--- config.mk ---
export PLATFORM = asap7
export DESIGN_NAME = imm_decode_stage
export DESIGN_NICKNAME = d
export VERILOG_FILES = /design/src/rtl/imm_decode_stage.sv
export SDC_FILE = /design/constraint.sdc
export NUM_CORES = 1
export LEC_CHECK = 0
export BUFFER_PORTS_ARGS = -buffer_cell BUFx2_ASAP7_75t_R
export CAP_MARGIN = 10
export CORE_ASPECT_RATIO = 1.25
export CORE_MARGIN = 1
export CORE_UTILIZATION = 45
export CORNER = TC
export CTS_BUF_LIST = BUFx8_ASAP7_75t_R
export DETAILED_ROUTE_END_ITERATION = 8
export PLACE_DENSITY = 0.68
export SYNTH_ARGS = -nofsm -noshare
export SYNTH_HDL_FRONTEND = slang
export SYNTH_SLANG_ARGS = --single-unit
--- constraint.sdc ---
# times in ps, capacitances in fF
create_clock -name clk -period 590 [get_ports clk]
set_input_delay 88.5 -clock clk [delete_from_list [all_inputs] [get_ports clk]]
set_output_delay 88.5 -clock clk [all_outputs]
set_load 0.5 [all_outputs]
--- src/rtl/imm_decode_stage.sv ---
// rtl/imm_decode_stage.sv - registered RISC-V immediate decode stage with two-entry skid buffer
//
// Purpose: decodes one instruction per accepted handshake into an XLEN-wide
// immediate, a format code and an illegal flag, one cycle after accept.
// A sideband tag travels with each instruction unchanged.
//
// Optional feature macro: IMM_ZICSR_EN (decode CSR immediate forms of SYSTEM).
//
// Ports:
//   clk, rst        clock, synchronous active-high reset
//   flush           drops both held entries and any offered instruction
//   in_valid/ready  input handshake; in_ready is a register (== !skid_full)
//   in_inst, in_tag instruction word and sideband tag
//   out_valid/ready output handshake
//   out_imm         decoded immediate (XLEN bits)
//   out_fmt         0 NONE, 1 I, 2 S, 3 B, 4 U, 5 J, 6 SH, 7 Z
//   out_illegal     unsupported opcode or shift encoding
//   out_tag         tag of the instruction on the output
module imm_decode_stage #(
  parameter int XLEN  = 32,
  parameter int TAG_W = 32
) (
  input  logic             clk,
  input  logic             rst,
  input  logic             flush,
  input  logic             in_valid,
  output logic             in_ready,
  input  logic [31:0]      in_inst,
  input  logic [TAG_W-1:0] in_tag,
  output logic             out_valid,
  input  logic             out_ready,
  output logic [XLEN-1:0]  out_imm,
  output logic [2:0]       out_fmt,
  output logic             out_illegal,
  output logic [TAG_W-1:0] out_tag
);

  localparam logic [2:0] FMT_NONE = 3'd0;
  localparam logic [2:0] FMT_I    = 3'd1;
  localparam logic [2:0] FMT_S    = 3'd2;
  localparam logic [2:0] FMT_B    = 3'd3;
  localparam logic [2:0] FMT_U    = 3'd4;
  localparam logic [2:0] FMT_J    = 3'd5;
  localparam logic [2:0] FMT_SH   = 3'd6;
  localparam logic [2:0] FMT_Z    = 3'd7;

  logic [6:0] opcode;
  logic [2:0] funct3;
  logic       is_shift;

  logic [XLEN-1:0] dec_imm;
  logic [2:0]      dec_fmt;
  logic            dec_ill;

  assign opcode   = in_inst[6:0];
  assign funct3   = in_inst[14:12];
  assign is_shift = (funct3 == 3'b001) || (funct3 == 3'b101);

  // Every legal opcode ends in 2'b11, so compressed/invalid low bits fall
  // through to the default (illegal) arm.
  always_comb begin
    dec_imm = '0;
    dec_fmt = FMT_NONE;
    dec_ill = 1'b0;
    case (opcode)
      7'b1100111, 7'b0000011: begin
        dec_fmt = FMT_I;
        dec_imm = XLEN'($signed(in_inst[31:20]));
      end
      7'b0010011: begin
        if (is_shift) begin
          dec_fmt = FMT_SH;
          if (XLEN == 64) begin
            dec_imm = XLEN'(in_inst[25:20]);
          end else begin
            dec_imm = XLEN'(in_inst[24:20]);
            dec_ill = in_inst[25];
          end
        end else begin
          dec_fmt = FMT_I;
          dec_imm = XLEN'($signed(in_inst[31:20]));
        end
      end
      7'b0011011: begin
        // Word-sized shifts only have a 5-bit shamt; inst[25] must be zero.
        if (XLEN == 64) begin
          if (is_shift) begin
            dec_fmt = FMT_SH;
            dec_imm = XLEN'(in_inst[24:20]);
            dec_ill = in_inst[25];
          end else begin
            dec_fmt = FMT_I;
            dec_imm = XLEN'($signed(in_inst[31:20]));
          end
        end else begin
          dec_ill = 1'b1;
        end
      end
      7'b0100011: begin
        dec_fmt = FMT_S;
        dec_imm = XLEN'($signed({in_inst[31:25], in_inst[11:7]}));
      end
      7'b1100011: begin
        dec_fmt = FMT_B;
        dec_imm = XLEN'($signed({in_inst[31], in_inst[7], in_inst[30:25],
                                 in_inst[11:8], 1'b0}));
      end
      7'b0110111, 7'b0010111: begin
        dec_fmt = FMT_U;
        dec_imm = XLEN'($signed({in_inst[31:12], 12'b0}));
      end
      7'b1101111: begin
        dec_fmt = FMT_J;
        dec_imm = XLEN'($signed({in_inst[31], in_inst[19:12], in_inst[20],
                                 in_inst[30:21], 1'b0}));
      end
      7'b0110011, 7'b0001111: begin
        dec_fmt = FMT_NONE;
      end
      7'b0111011: begin
        dec_ill = (XLEN != 64);
      end
      7'b1110011: begin
`ifdef IMM_ZICSR_EN
        case (funct3)
          3'b000: dec_fmt = FMT_NONE;
          3'b001, 3'b010, 3'b011: begin
            dec_fmt = FMT_I;
            dec_imm = XLEN'($signed(in_inst[31:20]));
          end
          3'b101, 3'b110, 3'b111: begin
            dec_fmt = FMT_Z;
            dec_imm = XLEN'(in_inst[19:15]);
          end
          default: dec_ill = 1'b1;
        endcase
`else
        dec_ill = (funct3 != 3'b000);
`endif
      end
      default: begin
        dec_ill = 1'b1;
      end
    endcase
  end

  // Entry A drives the outputs; entry B is the skid slot.
  logic             a_valid, b_valid;
  logic [XLEN-1:0]  a_imm, b_imm;
  logic [2:0]       a_fmt, b_fmt;
  logic             a_ill, b_ill;
  logic [TAG_W-1:0] a_tag, b_tag;

  logic accept, consume;

  // in_ready is only high when B is empty, so an accept never meets a full B.
  assign accept  = in_valid && in_ready;
  assign consume = a_valid && out_ready;

  always_ff @(posedge clk) begin
    if (rst) begin
      a_valid  <= 1'b0;
      b_valid  <= 1'b0;
      in_ready <= 1'b1;
      a_imm    <= '0;
      a_fmt    <= FMT_NONE;
      a_ill    <= 1'b0;
      a_tag    <= '0;
      b_imm    <= '0;
      b_fmt    <= FMT_NONE;
      b_ill    <= 1'b0;
      b_tag    <= '0;
    end else if (flush) begin
      a_valid  <= 1'b0;
      b_valid  <= 1'b0;
      in_ready <= 1'b1;
    end else begin
      if (consume && b_valid) begin
        a_imm    <= b_imm;
        a_fmt    <= b_fmt;
        a_ill    <= b_ill;
        a_tag    <= b_tag;
        b_valid  <= 1'b0;
        in_ready <= 1'b1;
      end else if (accept && (consume || !a_valid)) begin
        a_valid  <= 1'b1;
        a_imm    <= dec_imm;
        a_fmt    <= dec_fmt;
        a_ill    <= dec_ill;
        a_tag    <= in_tag;
      end else if (accept) begin
        b_valid  <= 1'b1;
        b_imm    <= dec_imm;
        b_fmt    <= dec_fmt;
        b_ill    <= dec_ill;
        b_tag    <= in_tag;
        in_ready <= 1'b0;
      end else if (consume) begin
        a_valid  <= 1'b0;
      end
    end
  end

  assign out_valid   = a_valid;
  assign out_imm     = a_imm;
  assign out_fmt     = a_fmt;
  assign out_illegal = a_ill;
  assign out_tag     = a_tag;

endmodule

Word level (Yosys, flattened, before mapping)
Cells that the tools add are included.
{"block": "totals", "reg_bits": 139, "inputBits": 69, "output_inout_bits": 70, "wordCells": 64}
{"block": "op_classes", "n_eq_ne": 14, "muxes": 17, "bitwise": 3, "reduce_logical": 19}
{"cell": "case mux 32 bit (6 select lines)", "count": 1}
{"cell": "2-to-1 mux 32 bit", "count": 5}
{"cell": "equality test 7 bit, second input constant", "count": 4}
{"cell": "equality test 7 x 6 -> 1 bit, second input constant", "count": 3}
{"cell": "case mux 3 bit (6 select lines)", "count": 1}
{"cell": "equality test 7 x 5 -> 1 bit, second input constant", "count": 2}
{"cell": "2-to-1 mux 3 bit", "count": 3}
{"cell": "OR reduction 9 bit", "count": 1}
{"cell": "equality test 7 x 2 -> 1 bit, second input constant", "count": 1}
{"cell": "equality test 7 x 4 -> 1 bit, second input constant", "count": 1}
{"cell": "2-to-1 mux 1 bit", "count": 6}
{"cell": "OR reduction 2 bit", "count": 3}
{"cell": "logical AND 1 bit", "count": 4}
{"cell": "AND reduction 2 bit", "count": 2}
{"cell": "AND reduction 4 bit", "count": 1}
{"cell": "nonzero test 2 bit", "count": 2}
{"cell": "equality test 3 x 1 -> 1 bit, second input constant", "count": 1}
{"cell": "equality test 3 bit, second input constant", "count": 1}
{"cell": "NOT 1 bit", "count": 3}
{"cell": "case mux 1 bit (3 select lines)", "count": 1}
{"cell": "AND reduction 3 bit", "count": 1}
{"cell": "nonzero test 3 bit", "count": 1}
{"cell": "OR reduction 3 bit", "count": 1}
{"cell": "logical OR 1 bit", "count": 2}
{"cell": "other kinds (2)", "count": 2}

Logic depth before layout (Yosys ltp)
Gate-level depths: netlist of run 1.
{"block": "logic_depth", "word_depth": 6, "mapped_depth": 7, "ltp_nobuf": 5}

Worst setup path after synthesis of run 1
No wires, ideal clock.
{"block": "synth_timing", "kind": "input to register", "from": "in in_inst[4]", "to": "reg a_imm[21] (netlist: out_imm[21])", "setup_ps": 17.5, "arrival_ps": 288.5, "required_time_ps": 572.5, "path_slack_ps": 284.0, "path_stages": 7, "n_path_buf": 2, "path_cell_list": "BUFx3 > INVx1 > AND5x2 > AO211x2 > OA211x2 > BUFx3 > OA21x2"}
{"block": "synth_between", "elab_chain_len": 5, "elab_cells_between_ends": 13, "cone_classes": "eq/ne (8); mux (3); reduce/logical (2)"}
{"item": "start, declared", "line": "28", "source": "input logic [31:0] in_inst,"}
{"item": "equality test 7 x 6 -> 1 bit (tied with other cells)", "line": "65", "source": "case (opcode)"}
{"item": "OR reduction 2 bit, on equally long branches"}
{"item": "case mux 32 bit (6 select lines) *", "line": "65"}
{"item": "2-to-1 mux 32 bit *", "line": "185", "source": "end else if (accept && (consume || !a_valid)) begin"}
{"item": "2-to-1 mux 32 bit *", "line": "178", "source": "if (consume && b_valid) begin"}
{"item": "end signal, assigned", "line": "179", "source": "a_imm <= b_imm;"}
{"item": "end signal, assigned", "line": "187", "source": "a_imm <= dec_imm;"}
{"item": "end, declared", "line": "149", "source": "logic [XLEN-1:0] a_imm, b_imm;"}
Every way passes the cells marked *; elsewhere a longest branch is shown, timed or not. The select of a mux whose other input is x is not followed.
A chain may end at the register's enable or synchronous reset.

Final worst setup path of run 1
{"block": "layout_timing", "from": "reg a_valid (netlist: out_valid)", "to": "reg a_imm[15] (netlist: out_imm[15])"}
{"block": "layout_between", "elab_chain_len": 5, "elab_cells_between_ends": 8, "cone_classes": "mux (1); reduce/logical (7)"}
{"item": "start, declared", "line": "148", "source": "logic a_valid, b_valid;"}
{"item": "start signal, assigned", "line": "162", "source": "a_valid <= 1'b0;"}
{"item": "start signal, assigned", "line": "174", "source": "a_valid <= 1'b0;"}
{"item": "start signal, assigned", "line": "186", "source": "a_valid <= 1'b1;"}
{"item": "logical AND 1 bit / logical NOT 1 bit (equally long branches)", "line": "158, 185"}
{"item": "logical OR 1 bit", "line": "185"}
{"item": "logical AND 1 bit", "line": "185"}
{"item": "nonzero test 2 bit (no source line)"}
{"item": "AND reduction 2 bit (no source line)"}
Parallel ways exist; a longest one is shown, timed or not.

==> qor.txt, run 1 <==
Clk pin slew, worst setup/hold paths - 15 ps
Syn. warnings - 1
setup_tns - 0 ps
startpoint types - register
syn nets - 832
Tcrit/Tclk final - 62.8%
Place WS - 184 ps
ys flop type - DFFHQNx1
post-synthesis cell type count - 32
DRC violations left - 0
nets@finish - 927
CP max stage delay - 77 ps
# rows - 61
share of layout cells above drive strength 1 - 37.3%
CTS Root Cell - BUFx8
# diodes - 0
Max Freq - 2700 MHz
worst path required time - 637 ps
Critical Setup Path Class - reg2reg
chip height - 18.8 um
Die X - 15.4 um
Max clock buf depth - 2
Final Slew Violations - 0
Vias - 7190
placed cell count - 961
setup bufs post-CTS - 0
register area share after synthesis - 39.9%
number of global-route vias before repair - 6648
die area - 290 um^2
Slew @ Worst Pin - 250 ps
first-pass GRT wire length - 3260 um
Synth async-reset ratio - 0%
HP Class - in2reg
CTS tree - built
clock sinks - 139
footprint of the multi-input gates - 51.9 um^2
CP Capture Type - register
post-DR wirelength/cell - 2.06 um
IO Count - 139
buffer and inverter count on the worst path - 1
H-Tree Depth - 4
endpoints failing setup - 0
synthesized cell area - 102 um^2
Final min period - 371 ps
CP cell instances - NOR2x2 > AOI21x1 > NOR3x1 > BUFx6f > OA211x2 > AOI211x1
Final Wtd Congestion - 0.536
Syn Inst Count - 763
critical path's slowest cell - DFFHQNx1
largest net degree at the start of global routing - 78
Mean Syn Cell Area - 0.133 um^2
RSZ-0062 raised after global routing - false
First DRT Iteration DRCs - 238
global route overflow - 0
Cell Count, Final, Fillers Out - 993
PortBufs - 138
critical path arrival - 418 ps
relative slew slack - 21.8%
Initial DRT Pass Iterations - 4
CTS Buf Count - 17
DP HPWL - 1370 um
worst-skew pair later-pin latency - 63 ps
outcome - complete, no violations
Area Growth Syn to Fin - 13.3%
Power Density - 5210 mW/mm^2
post-route antenna net violation count - 0
hold buffers post-CTS - 0
VDD IR-drop max - 1670 uV
#FFs+latches synth - 139
Final Hold Vio Count - 0
CTS resizes - 0
starting density of the core - 46.1%
Reg area - 40.5 um^2
Leakage - 98.9 nW
crit-path max FO - 42
DR vias/cell - 7.24
# Max-Cap Violations - 0
Tot GR Track Use - 8.60%
core area - 221 um^2
Setup Skew - 3.72 ps
Worst Slack Setup Final - 219 ps
Largest delay share family, worst path - compound AO/OA/AOI/OAI gates
Routed WL - 2040 um
fillers - 1204
report_power, final:
group / total (mW) / internal (mW) / switching [mW]
registers: 0.300 / 0.293 / 0.00645
clock network: 0.231 / 0.122 / 0.109
logic: 0.0691 / 0.0336 / 0.0354
cells by family after synthesis:
group           Yosys count  synth area share (%)
compound gates          257                  32.3
simple gates            209                  18.8
buf+inv                 158                  9.03
flops                   139                  39.9
final timing paths:
check	slack, ps	depth (start not counted)	end	from
max	219	6	out_imm[15]$_SDFFE_PP0P_	out_valid$_SDFFE_PP0P_
min	46	2	out_valid$_SDFFE_PP0P_	flush
max reg2reg	219	6	out_imm[15]$_SDFFE_PP0P_	out_valid$_SDFFE_PP0P_
min reg2reg	58	1	out_tag[22]$_SDFFE_PP0P_	out_tag[22]$_SDFFE_PP0P_
worst reg2reg max path, delay by kind of cell (launching register included):
kind                   cells  stage delay [ps]
buffers and inverters      1               60
AO/OA/AOI/OAI              3              120
flip-flops                 1               77
AND/OR/NAND/NOR            2              100
cell type report:
type | count | share of cell area [%]
Inverter | 88 | 3.37
Sequential cell | 139 | 35.2
Multi-Input combinational cell | 466 | 45.1
Clock buffer | 20 | 3.04
Tap cell | 122 | 3.09
Clock inverter | 12 | 0.773
Timing Repair Buffer | 146 | 9.41
metal layers:
layer	wire, um	global-route usage, %	vias to the layer above
M1	-	-	2892
M2	831	20.3	3867
M3	973	16.5	347
M4	149	2.35	82
M5	88	3.05	2
M6	0	0	0
M7	0	0	-
Yosys cell counts (2+ instances only):
| cell | n | area, um^2 |
|---|---|---|
| AO221x1 | 9 | 1.31 |
| NOR2x1 | 16 | 1.40 |
| OR5x1 | 2 | 0.233 |
| AOI211x1 | 44 | 7.70 |
| DFFHQNx1 | 139 | 40.5 |
| AND2x2 | 7 | 0.612 |
| NAND3x1 | 2 | 0.321 |
| OR3x1 | 22 | 1.92 |
| AOI221x1 | 14 | 2.86 |
| BUFx3 | 6 | 0.525 |
| AO32x1 | 7 | 0.816 |
| AND3x1 | 27 | 2.36 |
| AND5x1 | 3 | 0.350 |
| OA21x2 | 31 | 3.16 |
| AOI21x1 | 13 | 1.52 |
| INVx1 | 87 | 3.81 |
| AND4x1 | 10 | 1.02 |
| OR4x1 | 5 | 0.510 |
| OR2x2 | 8 | 0.700 |
| NAND2x1 | 104 | 9.10 |
| OA211x2 | 96 | 11.2 |
| AO211x2 | 2 | 0.467 |
| AO21x1 | 39 | 3.41 |
| BUFx2 | 62 | 4.52 |
per-stage QoR:
stage / util, % / hold slack, ps / power (mW) / area [um^2]
finish: 52.2 / 45.9 / 0.600 / 115
global route: 52.2 / 43.8 / 0.616 / 115
CTS: 52.2 / 43.2 / 0.603 / 115
detailed placement: 50.2 / 57.9 / 0.379 / 111
global placement: 50.2 / 58.1 / 0.378 / 111
floorplan: - / 56.4 / 0.354 / 102
state kept, by name, summed over array words and instances, names as in the netlist:
register and flops:
b_imm 32, b_tag 32, out_imm 32, out_tag 32, b_fmt 3, out_fmt 3, b_ill 1, b_valid 1
in_ready 1, out_illegal 1, out_valid 1
layout by cell type (no fill, tap or decap):
| master | count |
|---|---|
| DFFHQNx1 | 139 |
| BUFx2 | 137 |
| NAND2x1 | 104 |
| OA211x2 | 96 |
| INVx1 | 88 |
| AOI211x1 | 44 |
| AO21x1 | 39 |
| OA21x2 | 31 |
| AND3x1 | 27 |
| OR3x1 | 22 |
| BUFx8 | 20 |
| NOR2x1 | 16 |
| AOI221x1 | 14 |
| AOI21x1 | 13 |
| AND4x1 | 10 |
| AO221x1 | 9 |
| OR2x2 | 8 |
| BUFx3 | 8 |
| AND2x2 | 7 |
| AO32x1 | 7 |
| INVx2 | 6 |
| OR4x1 | 5 |
| AND5x1 | 3 |
| INVx4 | 3 |
| INVx5 | 3 |
| NAND3x1 | 2 |
| OR5x1 | 2 |
| AO211x2 | 2 |
| AND5x2 | 1 |
| OAI21x1 | 1 |
| NOR2x2 | 1 |
| NOR3x1 | 1 |
| OA31x2 | 1 |
| BUFx6f | 1 |
No activity file was read; power rests on OpenSTA's default activity.
==> inputs of run 2 (changes only) <==
Clock period 590 ps to 350 ps, I/O delays scaled along.
==> qor.txt, run 2 (synthesis results as in run 1) <==
CTS Buf Count - 17
Max clock buf depth - 2
core area - 221 um^2
Clk pwr share - 37.8%
CP cell instances - NOR2x2 > NAND2x1 > BUFx10 > OA211x2 > OA21x2
Critical Setup Path Class - reg2reg
final instance area - 116 um^2
Pwr Total - 1.00 mW
Place WS - 52.3 ps
CTS tree - built
critical path's slowest cell - OA211x2
Final Hold Vio Count - 0
CTS resizes - 0
Min Hold Slack - 8.49 ps
# diodes - 0
largest net degree at the start of global routing - 73
CP startpoint - out_valid$_SDFFE_PP0P_
RSZ-0062 raised after global routing - false
Util after Layout - 52.6%
Tot GR Track Use - 8.80%
Final min period - 307 ps
hold buffers post-CTS - 0
DR vias/cell - 7.32
post-route antenna net violation count - 0
RR Startpoint - out_valid$_SDFFE_PP0P_
crit-path max FO - 71
share of power burned in registers - 50.4%
VDD IR-drop max - 3860 uV
Worst Slack Setup Final - 42.7 ps
Cell Count, Final, Fillers Out - 999
Setup Skew - 5.24 ps
FF-to-FF path depth - 5
logic gate share of total power - 11.8%
die area - 290 um^2
First DRT Iteration DRCs - 229
# rows - 61
# Max-Cap Violations - 0
Setup crit end - out_imm[28]$_SDFFE_PP0P_
first-pass GRT wire length - 3340 um
IO Count - 139
Final Slew Violations - 0
Tcrit/Tclk final - 87.8%
placed cell count - 968
worst path required time - 407 ps
Die X - 15.4 um
HP Class - in2reg
Leakage - 101 nW
sw power - 0.254 mW
Area Growth Syn to Fin - 14.2%
share of layout cells above drive strength 1 - 37.9%
endpoints failing setup - 0
CTS Root Cell - BUFx8
starting density of the core - 46.1%
clock sinks - 139
Slew @ Worst Pin - 173 ps
PortBufs - 138
outcome - complete, no violations
Sw Ratio - 25.3%
global route overflow - 0
Clk pin slew, worst setup/hold paths - 15 ps
most frequent cells in the layout - DFFHQNx1, BUFx2, NAND2x1, OA211x2, INVx1
Reg2Reg Setup Slack - 43 ps
Initial DRT Pass Iterations - 5
number of global-route vias before repair - 6873
buffer and inverter count on the worst path - 1
Max Freq - 3250 MHz
Pint - 0.748 mW
Area after DPL - 112 um^2
Routed WL - 2080 um
setup_tns - 0 ps
H-Tree Depth - 4
startpoint types - register
setup bufs post-CTS - 0
commonest non-fill, non-tap cell in the layout - DFFHQNx1
relative slew slack - 45.8%
DRC violations left - 0
nets@finish - 934
Vias - 7309
worst-skew pair later-pin latency - 64 ps
Largest delay share family, worst path - compound AO/OA/AOI/OAI gates
CP Capture Type - register
CP max stage delay - 79 ps
chip height - 18.8 um
stages on the worst setup path - 5
Final Wtd Congestion - 0.534
post-DR wirelength/cell - 2.08 um
r2r endpoint - out_imm[28]$_SDFFE_PP0P_
DP HPWL - 1390 um
Power Density - 8640 mW/mm^2
critical path arrival - 364 ps
run 2: worst min path at each step:
stage | startpoint | to | depth (start not counted)
3_3_place_gp | out_tag[21]$_SDFFE_PP0P_ | out_tag[21]$_SDFFE_PP0P_ | 1
3_5_place_dp | out_tag[11]$_SDFFE_PP0P_ | out_tag[11]$_SDFFE_PP0P_ | 1
5_1_grt | flush | out_valid$_SDFFE_PP0P_ | 2
2_1_floorplan | flush | out_valid$_SDFFE_PP0P_ | 1
4_1_cts | flush | out_valid$_SDFFE_PP0P_ | 2
6_report | flush | out_valid$_SDFFE_PP0P_ | 2
run 2: final cells by class:
cell class / count / area (um^2)
Inverter: 88 / 3.88
Fill cell: 1177 / 105
Clock buffer: 19 / 3.32
Sequential cell: 139 / 40.5
Timing Repair Buffer: 153 / 11.9
Multi-Input combinational cell: 466 / 51.9
Tap cell: 122 / 3.56
Clock inverter: 12 / 0.904
run 2: power groups by stage:
stage | Combinational (mW) | Clock (mW) | Sequential [mW]
after floorplan | 0.0770 | 0 | 0.519
after global placement | 0.119 | 0 | 0.521
after detailed placement | 0.119 | 0 | 0.521
after CTS | 0.119 | 0.383 | 0.505
after global routing | 0.126 | 0.399 | 0.505
final | 0.118 | 0.378 | 0.505
run 2: worst reg2reg max path, stage by stage, from the launching register on:
cell and delay, ps:
DFFHQNx1 76, NOR2x2 30, NAND2x1 22, BUFx10 38, OA211x2 100, OA21x2 35
run 2: metal layers:
metal | global-route usage, % | wire, um | vias to the layer above
M6 | 0 | 0 | 0
M7 | 0 | 0 | -
M1 | - | - | 2905
M4 | 2.28 | 165 | 92
M3 | 17.1 | 987 | 408
M2 | 20.5 | 833 | 3904
M5 | 3.32 | 96 | 0
==> inputs of run 3 (changes only) <==
Settings changed: CTS_CLUSTER_SIZE set to 14.
Clock period 350 ps to 390 ps, I/O delays scaled along.
==> qor.txt, run 3 (synthesis results as in run 1) <==
outcome - complete, no violations
Min Hold Slack - 16.2 ps
Critical Setup Path Class - reg2reg
M3 routed WL - 1010 um
core area - 221 um^2
nets@finish - 933
M4 wire len - 165 um
CTS Root Cell - BUFx8
number of global-route vias before repair - 6911
GR Layer Usage M3 - 17.9%
first-pass GRT wire length - 3320 um
Final Hold Vio Count - 0
Initial DRT Pass Iterations - 4
Routed WL - 2080 um
Pwr Total - 0.915 mW
die area - 290 um^2
post-route antenna net violation count - 0
RSZ-0062 raised after global routing - false
endpoints failing setup - 0
grt M2 use - 19.5%
IO Count - 139
setup_tns - 0 ps
CTS Buf Count - 17
CP Capture Type - register
DRC violations left - 0
Max clock buf depth - 2
global routing's busiest layer - M2
fillers - 1184
Final min period - 302 ps
post-DR wirelength/cell - 2.08 um
starting density of the core - 46.1%
most frequent cells in the layout - DFFHQNx1, BUFx2, NAND2x1, OA211x2, INVx1
Leakage - 101 nW
Tot GR Track Use - 8.77%
relative slew slack - 53.5%
M2 WL - 818 um
# diodes - 0
Vias - 7325
H-Tree Depth - 4
setup bufs post-CTS - 0
Setup Skew - 3.79 ps
# Max-Cap Violations - 0
Final Slew Violations - 0
CTS tree - built
VDD IR-drop max - 2290 uV
Power Density - 7880 mW/mm^2
DR vias/cell - 7.33
Max Freq - 3320 MHz
Area Growth Syn to Fin - 14.3%
placed cell count - 967
worst path required time - 440 ps
Area after DPL - 112 um^2
DP HPWL - 1410 um
GR Util M4 - 2.42%
HP Class - in2reg
Slew @ Worst Pin - 149 ps
First DRT Iteration DRCs - 185
CTS resizes - 0
clock sinks - 139
crit-path max FO - 49
# rows - 61
PortBufs - 138
Die X - 15.4 um
Clk pin slew, worst setup/hold paths - 16 ps
hold buffers post-CTS - 0
startpoint types - register
worst-skew pair later-pin latency - 62 ps
share of layout cells above drive strength 1 - 38.0%
Final Wtd Congestion - 0.533
chip height - 18.8 um
Tcrit/Tclk final - 77.3%
critical path arrival - 351 ps
commonest non-fill, non-tap cell in the layout - DFFHQNx1
Cell Count, Final, Fillers Out - 999
largest net degree at the start of global routing - 68
global route overflow - 0
final instance area - 116 um^2
run 3: worst max-delay path: stages, from the launching register on:
cell and delay, ps:
DFFHQNx1 77, NOR2x2 29, NAND2x1 37, BUFx10 47
OA211x2 56, OA21x2 31
run 3: worst paths after layout:
kind | from | to | slack, ps | cells after the start
min | flush | out_valid$_SDFFE_PP0P_ | 16 | 2
max reg2reg | out_valid$_SDFFE_PP0P_ | out_imm[26]$_SDFFE_PP0P_ | 88 | 5
min reg2reg | out_tag[16]$_SDFFE_PP0P_ | out_tag[16]$_SDFFE_PP0P_ | 58 | 1
max | out_valid$_SDFFE_PP0P_ | out_imm[26]$_SDFFE_PP0P_ | 88 | 5
run 3: per-layer routing:
layer  vias up  part of all wire, %
M7           -                    0
M6           0                    0
M5           0                  4.0
M4          90                  7.9
M3         405                   49
M2        3926                   39
M1        2904                    -
run 3: layout make-up:
cell class	instances	area, um^2	share of cell area, %
flip-flops and latches	139	40.5	34.9
inverters	88	3.88	3.34
well taps	122	3.56	3.06
multi-input cells	466	51.9	44.7
clock inverters	11	0.816	0.703
repair buffers	152	11.8	10.1
clock buffers	21	3.67	3.16
run 3: through the flow:
stage          worst slack (ps)  utilization, %
4_1_cts                    92.0            52.7
6_report                   88.5            52.7
5_1_grt                    73.1            52.7
3_3_place_gp               67.5            50.6
3_5_place_dp               65.6            50.6
2_1_floorplan               114               -
run 3: report_power, final:
part           switching [mW]  total [mW]  internal [mW]
combinational          0.0546       0.106         0.0515
sequential            0.00946       0.453          0.444
clock                   0.164       0.356          0.192
